===== config.mk =====
export PLATFORM = ihp-sg13g2
export DESIGN_NAME = fan_ramp_ctrl
export DESIGN_NICKNAME = d
export VERILOG_FILES = /design/src/rtl/fan_ramp_ctrl_pkg.sv /design/src/rtl/fan_ramp_ctrl_pwm.sv /design/src/rtl/fan_ramp_ctrl.sv
export SDC_FILE = /design/constraint.sdc
export NUM_CORES = 1
export LEC_CHECK = 0
export BUFFER_PORTS_ARGS = -buffer_cell sg13g2_buf_2
export CORE_ASPECT_RATIO = 0.7
export CORE_MARGIN = 22
export CORE_UTILIZATION = 30
export CTS_CLUSTER_DIAMETER = 60
export CTS_CLUSTER_SIZE = 4
export DETAILED_ROUTE_END_ITERATION = 8
export GPL_ROUTABILITY_DRIVEN = 0
export SLEW_MARGIN = 20
export SYNTH_ARGS = -nofsm -noshare
export SYNTH_HDL_FRONTEND = slang
export SYNTH_HIERARCHICAL = 1
export SYNTH_SLANG_ARGS = --single-unit

===== constraint.sdc =====
create_clock -name clk -period 4.6 [get_ports clk]
set_input_delay 0.69 -clock clk [delete_from_list [all_inputs] [get_ports clk]]
set_output_delay 0.69 -clock clk [all_outputs]
set_load 0.005 [all_outputs]

===== src/rtl/fan_ramp_ctrl_pkg.sv =====
// Shared speed codes, ramp state encodings and default duty levels
// for the fan drive path.
package fan_ramp_ctrl_pkg;

  typedef enum logic [1:0] {
    SPD_HIGH = 2'b00,
    SPD_MED  = 2'b01,
    SPD_LOW  = 2'b10,
    SPD_OFF  = 2'b11
  } speed_e;

  typedef enum logic [1:0] {
    ST_IDLE      = 2'd0,
    ST_RAMP_UP   = 2'd1,
    ST_RAMP_DOWN = 2'd2,
    ST_KICK      = 2'd3
  } ramp_state_e;

  localparam int DEF_PWM_BITS   = 8;
  localparam int DEF_STEP_DIV   = 1000;
  localparam int DEF_RAMP_STEP  = 5;
  localparam int DEF_DUTY_HIGH  = 255;
  localparam int DEF_DUTY_MED   = 170;
  localparam int DEF_DUTY_LOW   = 85;
  localparam int DEF_KICK_STEPS = 8;

endpackage


===== src/rtl/fan_ramp_ctrl_pwm.sv =====
// PWM carrier for the fan driver: period 2^PWM_BITS-1, so an
// all-ones duty is a constant high and zero a constant low.
module fan_pwm_gen #(
  parameter int PWM_BITS = 8
) (
  input  logic                clk,
  input  logic                rst_n,
  input  logic [PWM_BITS-1:0] duty,
  output logic                pwm
);

  localparam logic [PWM_BITS-1:0] CNT_TOP = ~PWM_BITS'(1);

  logic [PWM_BITS-1:0] cnt_q, cnt_d;
  logic                pwm_q, pwm_d;

  always_comb begin
    cnt_d = (cnt_q == CNT_TOP) ? '0 : cnt_q + PWM_BITS'(1);
    pwm_d = (cnt_q < duty);
  end

  always_ff @(posedge clk or negedge rst_n) begin
    if (!rst_n) begin
      cnt_q <= '0;
      pwm_q <= 1'b0;
    end else begin
      cnt_q <= cnt_d;
      pwm_q <= pwm_d;
    end
  end

  assign pwm = pwm_q;

endmodule


===== src/rtl/fan_ramp_ctrl.sv =====
// Soft start/stop of the fan duty toward the speed-code target.
// FAN_KICKSTART_EN adds a full-duty kick before spinning up from rest.
module fan_ramp_ctrl
  import fan_ramp_ctrl_pkg::*;
#(
  parameter int PWM_BITS   = DEF_PWM_BITS,
  parameter int STEP_DIV   = DEF_STEP_DIV,
  parameter int RAMP_STEP  = DEF_RAMP_STEP,
  parameter int DUTY_HIGH  = DEF_DUTY_HIGH,
  parameter int DUTY_MED   = DEF_DUTY_MED,
  parameter int DUTY_LOW   = DEF_DUTY_LOW,
  parameter int KICK_STEPS = DEF_KICK_STEPS
) (
  input  logic                clk,
  input  logic                rst_n,
  input  logic [1:0]          speed,
  output logic                pwm,
  output logic [PWM_BITS-1:0] duty,
  output logic                busy,
  output logic                at_target
);

  localparam int PRE_W = (STEP_DIV > 2) ? $clog2(STEP_DIV) : 1;
  localparam int SUM_W = PWM_BITS + 1;
  localparam logic [PRE_W-1:0] PRE_TOP = PRE_W'(STEP_DIV - 1);
  localparam logic [SUM_W-1:0] STEP_W  = SUM_W'(RAMP_STEP);
  localparam logic [PWM_BITS-1:0] T_HIGH = PWM_BITS'(DUTY_HIGH);
  localparam logic [PWM_BITS-1:0] T_MED  = PWM_BITS'(DUTY_MED);
  localparam logic [PWM_BITS-1:0] T_LOW  = PWM_BITS'(DUTY_LOW);

`ifdef FAN_KICKSTART_EN
  localparam int KW = (KICK_STEPS > 1) ? $clog2(KICK_STEPS) : 1;
  localparam logic [KW-1:0] KICK_LAST = KW'(KICK_STEPS - 1);
  localparam logic [PWM_BITS-1:0] D_MAX = '1;
  logic [KW-1:0] kick_q, kick_d;
`endif

  ramp_state_e         state_q, state_d;
  logic [PWM_BITS-1:0] duty_q, duty_d;
  logic [PRE_W-1:0]    pre_q, pre_d;
  logic                busy_q, busy_d;
  logic                at_q, at_d;

  logic [PWM_BITS-1:0] tgt;
  logic [SUM_W-1:0]    sum;
  logic [PWM_BITS-1:0] gap;
  logic [PWM_BITS-1:0] up_val;
  logic [PWM_BITS-1:0] dn_val;
  logic                tick;

  always_comb begin
    tgt = '0;
    unique case (1'b1)
      (speed == SPD_HIGH): tgt = T_HIGH;
      (speed == SPD_MED):  tgt = T_MED;
      (speed == SPD_LOW):  tgt = T_LOW;
      default:             tgt = '0;
    endcase
  end

  assign tick = (state_q != ST_IDLE) && (pre_q == PRE_TOP);

  // Wide sum and gap compare keep both ramp directions clamped.
  always_comb begin
    sum    = {1'b0, duty_q} + STEP_W;
    gap    = duty_q - tgt;
    up_val = (sum >= {1'b0, tgt}) ? tgt : sum[PWM_BITS-1:0];
    dn_val = ({1'b0, gap} <= STEP_W) ? tgt
           : duty_q - STEP_W[PWM_BITS-1:0];
  end

  always_comb begin
    state_d = state_q;
    duty_d  = duty_q;
    pre_d   = '0;
`ifdef FAN_KICKSTART_EN
    kick_d  = kick_q;
`endif
    unique case (state_q)
      ST_IDLE: begin
`ifdef FAN_KICKSTART_EN
        if (duty_q == '0 && tgt != '0) begin
          state_d = ST_KICK;
          duty_d  = D_MAX;
          kick_d  = '0;
        end else
`endif
        if (tgt > duty_q) state_d = ST_RAMP_UP;
        else if (tgt < duty_q) state_d = ST_RAMP_DOWN;
      end
      ST_RAMP_UP, ST_RAMP_DOWN: begin
`ifdef FAN_KICKSTART_EN
        if (duty_q == '0 && tgt != '0) begin
          state_d = ST_KICK;
          duty_d  = D_MAX;
          kick_d  = '0;
        end else
`endif
        if (duty_q == tgt) begin
          state_d = ST_IDLE;
        end else if (tgt > duty_q) begin
          state_d = ST_RAMP_UP;
          if (tick) duty_d = up_val;
        end else begin
          state_d = ST_RAMP_DOWN;
          if (tick) duty_d = dn_val;
        end
      end
      ST_KICK: begin
`ifdef FAN_KICKSTART_EN
        duty_d = D_MAX;
        if (tgt == '0) begin
          state_d = ST_RAMP_DOWN;
        end else if (tick) begin
          if (kick_q == KICK_LAST) state_d = ST_RAMP_DOWN;
          else kick_d = kick_q + KW'(1);
        end
`else
        state_d = ST_IDLE;
`endif
      end
      default: state_d = ST_IDLE;
    endcase
    // Prescaler runs only while ramping; direction flips keep its phase.
    if (state_q != ST_IDLE && state_d != ST_IDLE)
      pre_d = tick ? '0 : pre_q + PRE_W'(1);
    busy_d = (state_d != ST_IDLE);
    at_d   = (duty_q == tgt);
  end

  always_ff @(posedge clk or negedge rst_n) begin
    if (!rst_n) begin
      state_q <= ST_IDLE;
      duty_q  <= '0;
      pre_q   <= '0;
      busy_q  <= 1'b0;
      at_q    <= 1'b1;
`ifdef FAN_KICKSTART_EN
      kick_q  <= '0;
`endif
    end else begin
      state_q <= state_d;
      duty_q  <= duty_d;
      pre_q   <= pre_d;
      busy_q  <= busy_d;
      at_q    <= at_d;
`ifdef FAN_KICKSTART_EN
      kick_q  <= kick_d;
`endif
    end
  end

  fan_pwm_gen #(
    .PWM_BITS(PWM_BITS)
  ) u_pwm (
    .clk  (clk),
    .rst_n(rst_n),
    .duty (duty_q),
    .pwm  (pwm)
  );

  assign duty      = duty_q;
  assign busy      = busy_q;
  assign at_target = at_q;

endmodule


[Word level (Yosys, flattened, before mapping)]
Index checks and enable logic that the tools add are counted.
Storage, ports and cells
  bits in registers: 31
  input bits: 4
  output and inout bits: 11
  word-level logic and storage cells: 48
Operators by class
  $add $sub $neg: 5
  $lt $le $gt $ge: 5
  equal/unequal tests: 8
  mux-type cells: 14
  bitwise logic cells: 1
  reduce and logical (&&, ||, !) cells: 8
Operators by type and width (count)
  8-bit two-way mux: 6
  8-bit case mux with 3 select lines: 1
  10-bit two-way mux: 2
  8-bit less-than comparator: 2
  10-bit by 1-bit adder with 10-bit output (second input constant): 1
  10-bit == test (second input constant): 1
  8-bit by 3-bit adder with 9-bit output (second input constant): 1
  9-bit by 8-bit greater-or-equal comparator with 1-bit output: 1
  8-bit by 1-bit adder with 8-bit output (second input constant): 1
  8-bit == test: 1
  8-bit == test (second input constant): 1
  8-bit greater-than comparator: 1
  8-bit by 3-bit <= comparator with 1-bit output (second input constant): 1
  2-bit two-way mux: 4
  8-bit by 3-bit subtractor with 8-bit output (second input constant): 1
  8-bit subtractor: 1
  2-bit == test (second input constant): 3
  2-bit case mux with 3 select lines: 1
  2-bit by 1-bit == test with 1-bit output (second input constant): 2
  2-bit logical NOT: 2
  2-bit nonzero test: 2
  3-bit AND reduction: 1
  1-bit logical AND: 2
  2-bit OR reduction: 1
  1-bit NOT: 1

[Logic depth before layout (Yosys ltp)]
Gate-level depths: netlist (run 1).
  depth after elaboration: 9
  gate-level depth with buffers: 10
  mapped depth without buffers: 7

[Modules after synthesis]
The synthesis (run 1) kept the hierarchy.
By module, submodules not included
  fan_ramp_ctrl: times used 1, cells an instance 242, area an instance 3280.1 um2, sequential area each 1077.8 um2
  fan_pwm_gen: times used 1, cells an instance 65, area an instance 958.0 um2, sequential area each 440.9 um2

[Worst setup path after synthesis (run 1)]
OpenSTA, ideal clock, no wires.
  path kind: input port to flip-flop
  start: in speed[1]
  end: reg duty_q[0] (netlist: duty[0])
  setup time: 0.132 ns
  data arrival time: 1.714 ns
  data required time: 4.468 ns
  slack: 2.754 ns
  stages: 8
  buffers on the path: 3
  cells stage by stage: buf_2 > buf_2 > xnor2_1 > or4_1 > and3_1 > buf_1 > a221oi_1 > nand4_1
Between the ends
  longest elaborated chain between the ends: 7
RTL lines
  from (decl): RTL line fan_ramp_ctrl.sv:16  | input logic [1:0] speed,
  2-bit == test (tied with other cells): RTL line fan_ramp_ctrl.sv:56  | (speed == SPD_LOW): tgt = T_LOW;
  8-bit case mux with 3 select lines *: RTL line fan_ramp_ctrl.sv:53  | unique case (1'b1)
  8-bit subtractor: RTL line fan_ramp_ctrl.sv:66  | gap = duty_q - tgt;
  8-bit by 3-bit <= comparator with 1-bit output: RTL line fan_ramp_ctrl.sv:68  | dn_val = ({1'b0, gap} <= STEP_W) ? tgt
  8-bit two-way mux: RTL line fan_ramp_ctrl.sv:68
  8-bit two-way mux: RTL line fan_ramp_ctrl.sv:106  | if (tick) duty_d = dn_val;
  8-bit two-way mux: RTL line fan_ramp_ctrl.sv:101  | end else if (tgt > duty_q) begin
  to (signal assigned): RTL line fan_ramp_ctrl.sv:143  | duty_q <= duty_d;
  to (decl): RTL line fan_ramp_ctrl.sv:39  | logic [PWM_BITS-1:0] duty_q, duty_d;
Every way passes the cells marked *; elsewhere a longest branch is shown, timed or not. The select of a mux whose other input is x is not followed.
A chain may end at the register's enable or synchronous reset.

[Final worst setup path (run 1)]
  start: in speed[0]
  end: reg duty_q[1] (netlist: duty[1])
The elaborated chain is that of the path after synthesis.

==> results.json, run 1 <==
{
  "synth_top_cells_by_count": "37 x o21ai_1, 31 x dfrbpq_1, 30 x nor2_1",
  "clkLatencyLatePin_ns": 0.16,
  "tns_ns": 0,
  "crit_top_cell": "buf_1",
  "worst_slew_pin_slew_ns": 0.397,
  "drv_slew": 0,
  "cts_setup_buffers": 0,
  "ys_warn_count": 4,
  "numClockSinks": 31,
  "wl_microns": 8370,
  "ys_seq_elements": 31,
  "powerDensity_nw_per_um2": 164,
  "grtUsageTotal_pct": 4.30,
  "die_area_sq_um": 26700,
  "cts_hold_buf": 0,
  "syn_to_final_growth_pct": 8.99,
  "drt_iter0_markers": 105,
  "ys.flop_type": "dfrbpq_1",
  "ant_nets": 0,
  "antenna_found_initial": 0,
  "cap_violations": 0,
  "dr.pass1.iters": 4,
  "cts_tree": "done",
  "synth_area_leaders": "dfrbpq_1 36%, o21ai_1 7.9%, nor2_1 5.1%, a21oi_1 3.9%, mux2_1 3.9%",
  "fanout_violations": 0,
  "synth-seq-area-share_pct": 35.8,
  "clock_path_buffers": 2,
  "wl_metal2_microns": 3870,
  "cp-end-kind": "flip-flop",
  "slowest_stage": "o21ai_1",
  "fmax_ghz": 0.447,
  "outcome": "complete, no violations",
  "grt_max_degree": 9,
  "syn_inst": 307,
  "finClkSkew_ns": 0.00356,
  "cp-start-kind": "primary input",
  "syn_area_sq_um": 4240,
  "die_x_microns": 186,
  "start_util_pct": 30.5,
  "worst_ep_required_time_ns": 4.60,
  "core.rowCount": 26,
  "fill_cells": 953,
  "die_y_microns": 143,
  "crit_path_cell_trace": "buf_2 -> buf_1 -> buf_1 -> nor2_1 -> a221oi_1 -> o21ai_1 -> buf_1 -> a21oi_1 -> nor2b_1 -> a221oi_1",
  "ios": 15,
  "leakage_nw": 593,
  "slowest_delay_ns": 0.36,
  "syn-num-nets": 311,
  "wire_per_inst_microns": 24.4,
  "ir_drop_mv": 0.860,
  "hpwl_microns": 6520,
  "grt_pass1_wl_microns": 13300,
  "drive_gt1_share_pct": 8.45,
  "wl_metal4_microns": 130,
  "synth_most_common_cell": "o21ai_1",
  "viasPerCell": 6.65,
  "antennaDiodeCount": 0,
  "core-area_sq_um": 13900,
  "h-tree-depth": 3,
  "cts_buffers": 9,
  "yosys.area.top_type": "dfrbpq_1",
  "hold_viol": 0,
  "clk_pin_slew_ns": 0.02,
  "setup_viol": 0,
  "drcViolationCount": 0,
  "nNetsFinal": 348,
  "period_needed_ns": 2.24,
  "synth_cell_type_count": 32,
  "worstPathMaxFanout": 8,
  "hp-class": "flip-flop to flip-flop",
  "numPortBuffers": 14,
  "max_slew_margin_pct": 84.1,
  "route.metal3.wl_microns": 4370,
  "vias": 2280,
  "n_tap_cell": 0,
  "period_share_pct": 48.6,
  "synth_top_area_share_pct": 35.8,
  "cts-root-buf": "buf_8",
  "cp.arrival_ns": 2.24,
  "syn-mean-instance-area_sq_um": 13.8,
  "crit_type": "primary input to flip-flop",
  "rsz0062_at_grt": "false",
  "whs_ns": 0.291,
  "grt-ovfl-total": 0,
  "cts-resized-gates": 0,
  "grt_pass1_vias": 2294
}
## worst max-delay path, delay by kind of cell
family	cells	cell delay, ns
compound gates	4	0.71
buf+inv	4	0.63
simple gates	2	0.21
## final timing paths
path	startpoint	end	slack (ns)	cells past startpoint
worst min register to register	u_pwm/cnt_q[0]	u_pwm/cnt_q[0]	0.29	1
worst max-delay path	speed[0]	duty[1]	2.36	10
worst min-delay path	u_pwm/cnt_q[0]	u_pwm/cnt_q[0]	0.29	1
max in group asynchronous	rst_n	u_pwm/pwm	3.35	3
worst max register to register	duty[2]	duty[1]	2.67	10
min in group asynchronous	rst_n	pre_q[2]	0.72	1
## area by class of cell
type                    count  area, sq um  share of cell area (%)
clock inverters             1         5.44                   0.118
multi-input cells         242         2450                    53.1
flip-flops and latches     31         1520                    32.9
inverters                  17         92.5                    2.00
repair buffers             43          337                    7.31
clock buffers               9          212                    4.60
## power by group
group          switching [mW]  internal [mW]
registers              0.0173          0.402
logic                  0.0653         0.0530
clock network          0.0738          0.144
## layer usage
layer,track usage [%],vias up,share of wire (%)
Metal1,-,1169,-
Metal2,8.93,1064,46
Metal3,8.29,47,52
Metal4,0,0,1.6
Metal5,0,-,0
## cell families after synthesis
kind of cell	count (synthesis)	share of synthesized area, %
AOI/OAI and AO/OA	82	19.9
xor gates and xnor gates	16	5.48
buffers and inverters	34	6.29
DFF	31	35.8
muxes	9	3.85
and+or+nand+nor	135	28.6
## flip-flops by register name (all words and copies together) (netlist names)
signal       flops
u_pwm/cnt_q      8
at_target        1
pre_q           10
u_pwm/pwm        1
duty             8
state_q          2
busy             1
## layout by cell type (no fill, tap or decap), types with 13 or more instances in the layout
cell type and instances:
a21oi_1 18, o21ai_1 37, dfrbpq_1 31, buf_2 14
nand3_1 13, inv_1 18, nor2b_1 15, nand2_1 18
nor2_1 30, buf_1 29
## metrics by stage
stage | area (sq um) | setup WS [ns] | util, % | power (mW) | cells
after floorplan | 4240 | 2.75 | - | 0.505 | 307
after global placement | 4400 | 2.38 | 31.6 | 0.539 | 333
after detailed placement | 4400 | 2.23 | 31.6 | 0.541 | 333
after CTS | 4620 | 2.40 | 33.2 | 0.760 | 343
after global routing | 4620 | 2.20 | 33.2 | 0.785 | 343
final | 4620 | 2.36 | 33.2 | 0.756 | 343
(Power assumes the default switching activity.)
==> run 2: changes to the inputs <==
--- a/config.mk
+++ b/config.mk
@@ -5,6 +5,7 @@
 export SDC_FILE = /design/constraint.sdc
 export NUM_CORES = 1
 export LEC_CHECK = 0
+export ABC_AREA = 1
 export BUFFER_PORTS_ARGS = -buffer_cell sg13g2_buf_2
 export CORE_ASPECT_RATIO = 0.7
 export CORE_MARGIN = 22
==> constraint.sdc (replaced) <==
create_clock -name clk -period 2.09 [get_ports clk]
set_input_delay 0.3135 -clock clk [delete_from_list [all_inputs] [get_ports clk]]
set_output_delay 0.3135 -clock clk [all_outputs]
set_load 0.005 [all_outputs]
==> run 2 against run 1 <==
Against the previous run:
- critical path depth grew 3
- clock-buffer cell count is the same
- die area shrank 5.8%
- utilization shrank 0.57 points
- routed wire length shrank 15%
- register-to-register slack lost 2.2 ns
- critical path type is now flip-flop to flip-flop
- largest power group unchanged
==> results.json, run 2 <==
{
  "hp-start": "pre_q[0]",
  "drv_slew": 0,
  "tns_ns": 0,
  "wl_microns": 7140,
  "max_slew_margin_pct": 87.2,
  "cap_violations": 0,
  "fin_util_pct": 32.6,
  "syn-mean-instance-area_sq_um": 12.7,
  "grt_max_degree": 9,
  "clk_pin_slew_ns": 0.04,
  "ys_seq_elements": 31,
  "worst_ep_required_time_ns": 2.19,
  "cts_setup_buffers": 0,
  "largest_reg_flops": 10,
  "rrSetupSlack_ns": 0.48,
  "cts_hold_buf": 0,
  "critical_path_buf_inv_count": 2,
  "synth_xor_area_share_pct": 3.72,
  "syn_to_final_growth_pct": 7.35,
  "die_area_sq_um": 25100,
  "setup_viol": 0,
  "n_tap_cell": 0,
  "nNetsFinal": 345,
  "grtUsageTotal_pct": 4.14,
  "drive_gt1_share_pct": 17.4,
  "ant_nets": 0,
  "worstPathMaxFanout": 8,
  "slowest_delay_ns": 0.30,
  "synth_area_leaders": "dfrbpq_1 39%, nand2_1 13%, nor2_1 7.3%, nand2_2 5.0%, inv_1 4.9%",
  "regMostFlops": "pre_q",
  "drt_iter0_markers": 126,
  "cp-start-kind": "flip-flop",
  "cp-end-kind": "flip-flop",
  "fanout_violations": 0,
  "grt_pass1_wl_microns": 12200,
  "drcViolationCount": 0,
  "h-tree-depth": 3,
  "syn_area_sq_um": 3900,
  "crit_path_cell_trace": "nor2_2 -> o21ai_1 -> nand2_2 -> nand3_1 -> nand3_1 -> nand2_1 -> nand2_2 -> nand2_1 -> nand2_2 -> inv_4 -> buf_1 -> nand3_1 -> a21oi_1",
  "hp-class": "flip-flop to flip-flop",
  "cp_top_family": "simple AND/OR/NAND/NOR gates",
  "hpwl_microns": 5730,
  "synth_cell_type_count": 28,
  "fmax_ghz": 0.620,
  "synth_comb_area_leader": "simple AND/OR/NAND/NOR gates",
  "clock_path_buffers": 2,
  "cts-resized-gates": 0,
  "final_cell_mix": "70 x nand2_1, 39 x nor2_1, 36 x inv_1, 31 x dfrbpq_1, 19 x nand3_1",
  "worst_slew_pin_slew_ns": 0.320,
  "leakage_nw": 547,
  "core.rowCount": 25,
  "start_util_pct": 30.4,
  "powerDensity_nw_per_um2": 314,
  "antenna_found_initial": 0,
  "timing.final.ws_setup_ns": 0.478,
  "slowest_stage": "dfrbpq_1",
  "whs_ns": 0.268,
  "wire_per_inst_microns": 21.0,
  "crit_start": "duty[1]",
  "final_common_cell": "nand2_1",
  "finClkSkew_ns": 0.00308,
  "fill_cells": 891,
  "outcome": "complete, no violations",
  "cp.arrival_ns": 1.71,
  "cts_tree": "done",
  "period_needed_ns": 1.61,
  "rr_startpoint": "duty[1]",
  "syn_inst": 307,
  "die_x_microns": 180,
  "numPortBuffers": 14,
  "cts_buffers": 9,
  "synth-seq-area-share_pct": 38.9,
  "grt-ovfl-total": 0,
  "viasPerCell": 5.82,
  "grt_pass1_vias": 2073,
  "r2r_end": "duty[7]",
  "rsz0062_at_grt": "false",
  "place_ws_ns": 0.333,
  "period_share_pct": 77.1,
  "synth_top_area_share_pct": 38.9,
  "die_y_microns": 139,
  "hold_viol": 0,
  "antennaDiodeCount": 0,
  "clkLatencyLatePin_ns": 0.22,
  "min_to": "pre_q[0]",
  "ys.flop_type": "dfrbpq_1",
  "muxShareOfSynthArea_pct": 0,
  "synth_most_common_cell": "nand2_1",
  "hold_depth": 1,
  "vias": 1979,
  "yosys.area_share.simple_pct": 41.1,
  "ios": 15,
  "core-area_sq_um": 12800,
  "dr.pass1.iters": 4,
  "crit_type": "flip-flop to flip-flop",
  "synth_top_cells_by_count": "70 x nand2_1, 39 x nor2_1, 35 x inv_1",
  "cts-root-buf": "buf_4",
  "numClockSinks": 31,
  "synth_compound_area_share_pct": 8.09,
  "ir_drop_mv": 2.65,
  "r2r_cells": 13,
  "syn-num-nets": 311,
  "ys_warn_count": 4,
  "yosys.area.top_type": "dfrbpq_1"
}
run 2: layer usage:
metal   up-vias  part of all wire, %  track usage (%)  wire, microns
Metal1     1059                    -                -              -
Metal2      879                   45             8.83           3220
Metal3       41                   51             7.81           3670
Metal4        0                  3.5                0            249
Metal5        -                    0                0              0
run 2: worst max-delay path by stage:
| stage | to | cells after the start |
|---|---|---|
| floorplan | duty[4] | 14 |
| global placement | duty[7] | 14 |
| detailed placement | duty[7] | 14 |
| CTS | duty[7] | 13 |
| global route | duty[4] | 14 |
| finish | duty[7] | 13 |
run 2: cell type report:
type                       instances  area (sq um)  share of cell area, %
multi-input combinational        231          2060                   49.3
sequential                        31          1520                   36.3
inverter                          41           249                   5.94
timing repair buffer              27           221                   5.29
clock buffer                       9           131                   3.12
clock inverter                     1          5.44                  0.130
run 2: kinds of logic (layout without fill, tap and decap cells):
kind of cell	Yosys count	in the layout
buf+inv	45	78
flops	31	31
xor+xnor	10	10
simple gates	189	189
compound gates	32	32
run 2: worst reg2reg max path, delay by kind of cell (launching register included):
kind | cells | stage delay (ns)
compound gates | 2 | 0.23
buf+inv | 2 | 0.20
simple gates | 9 | 0.74
flops | 1 | 0.30
run 2: stage by stage:
| step | area [sq um] | instances | total power [mW] |
|---|---|---|---|
| 2_1_floorplan | 3900 | 307 | 0.995 |
| 3_5_place_dp | 4050 | 330 | 1.03 |
| 6_report | 4190 | 340 | 1.32 |
| 4_1_cts | 4190 | 340 | 1.33 |
| 5_1_grt | 4190 | 340 | 1.37 |
| 3_3_place_gp | 4050 | 330 | 1.02 |
run 2: where the power goes:
group          internal, mW  switching [mW]
sequential            0.879          0.0279
clock                 0.158           0.138
combinational        0.0485          0.0630
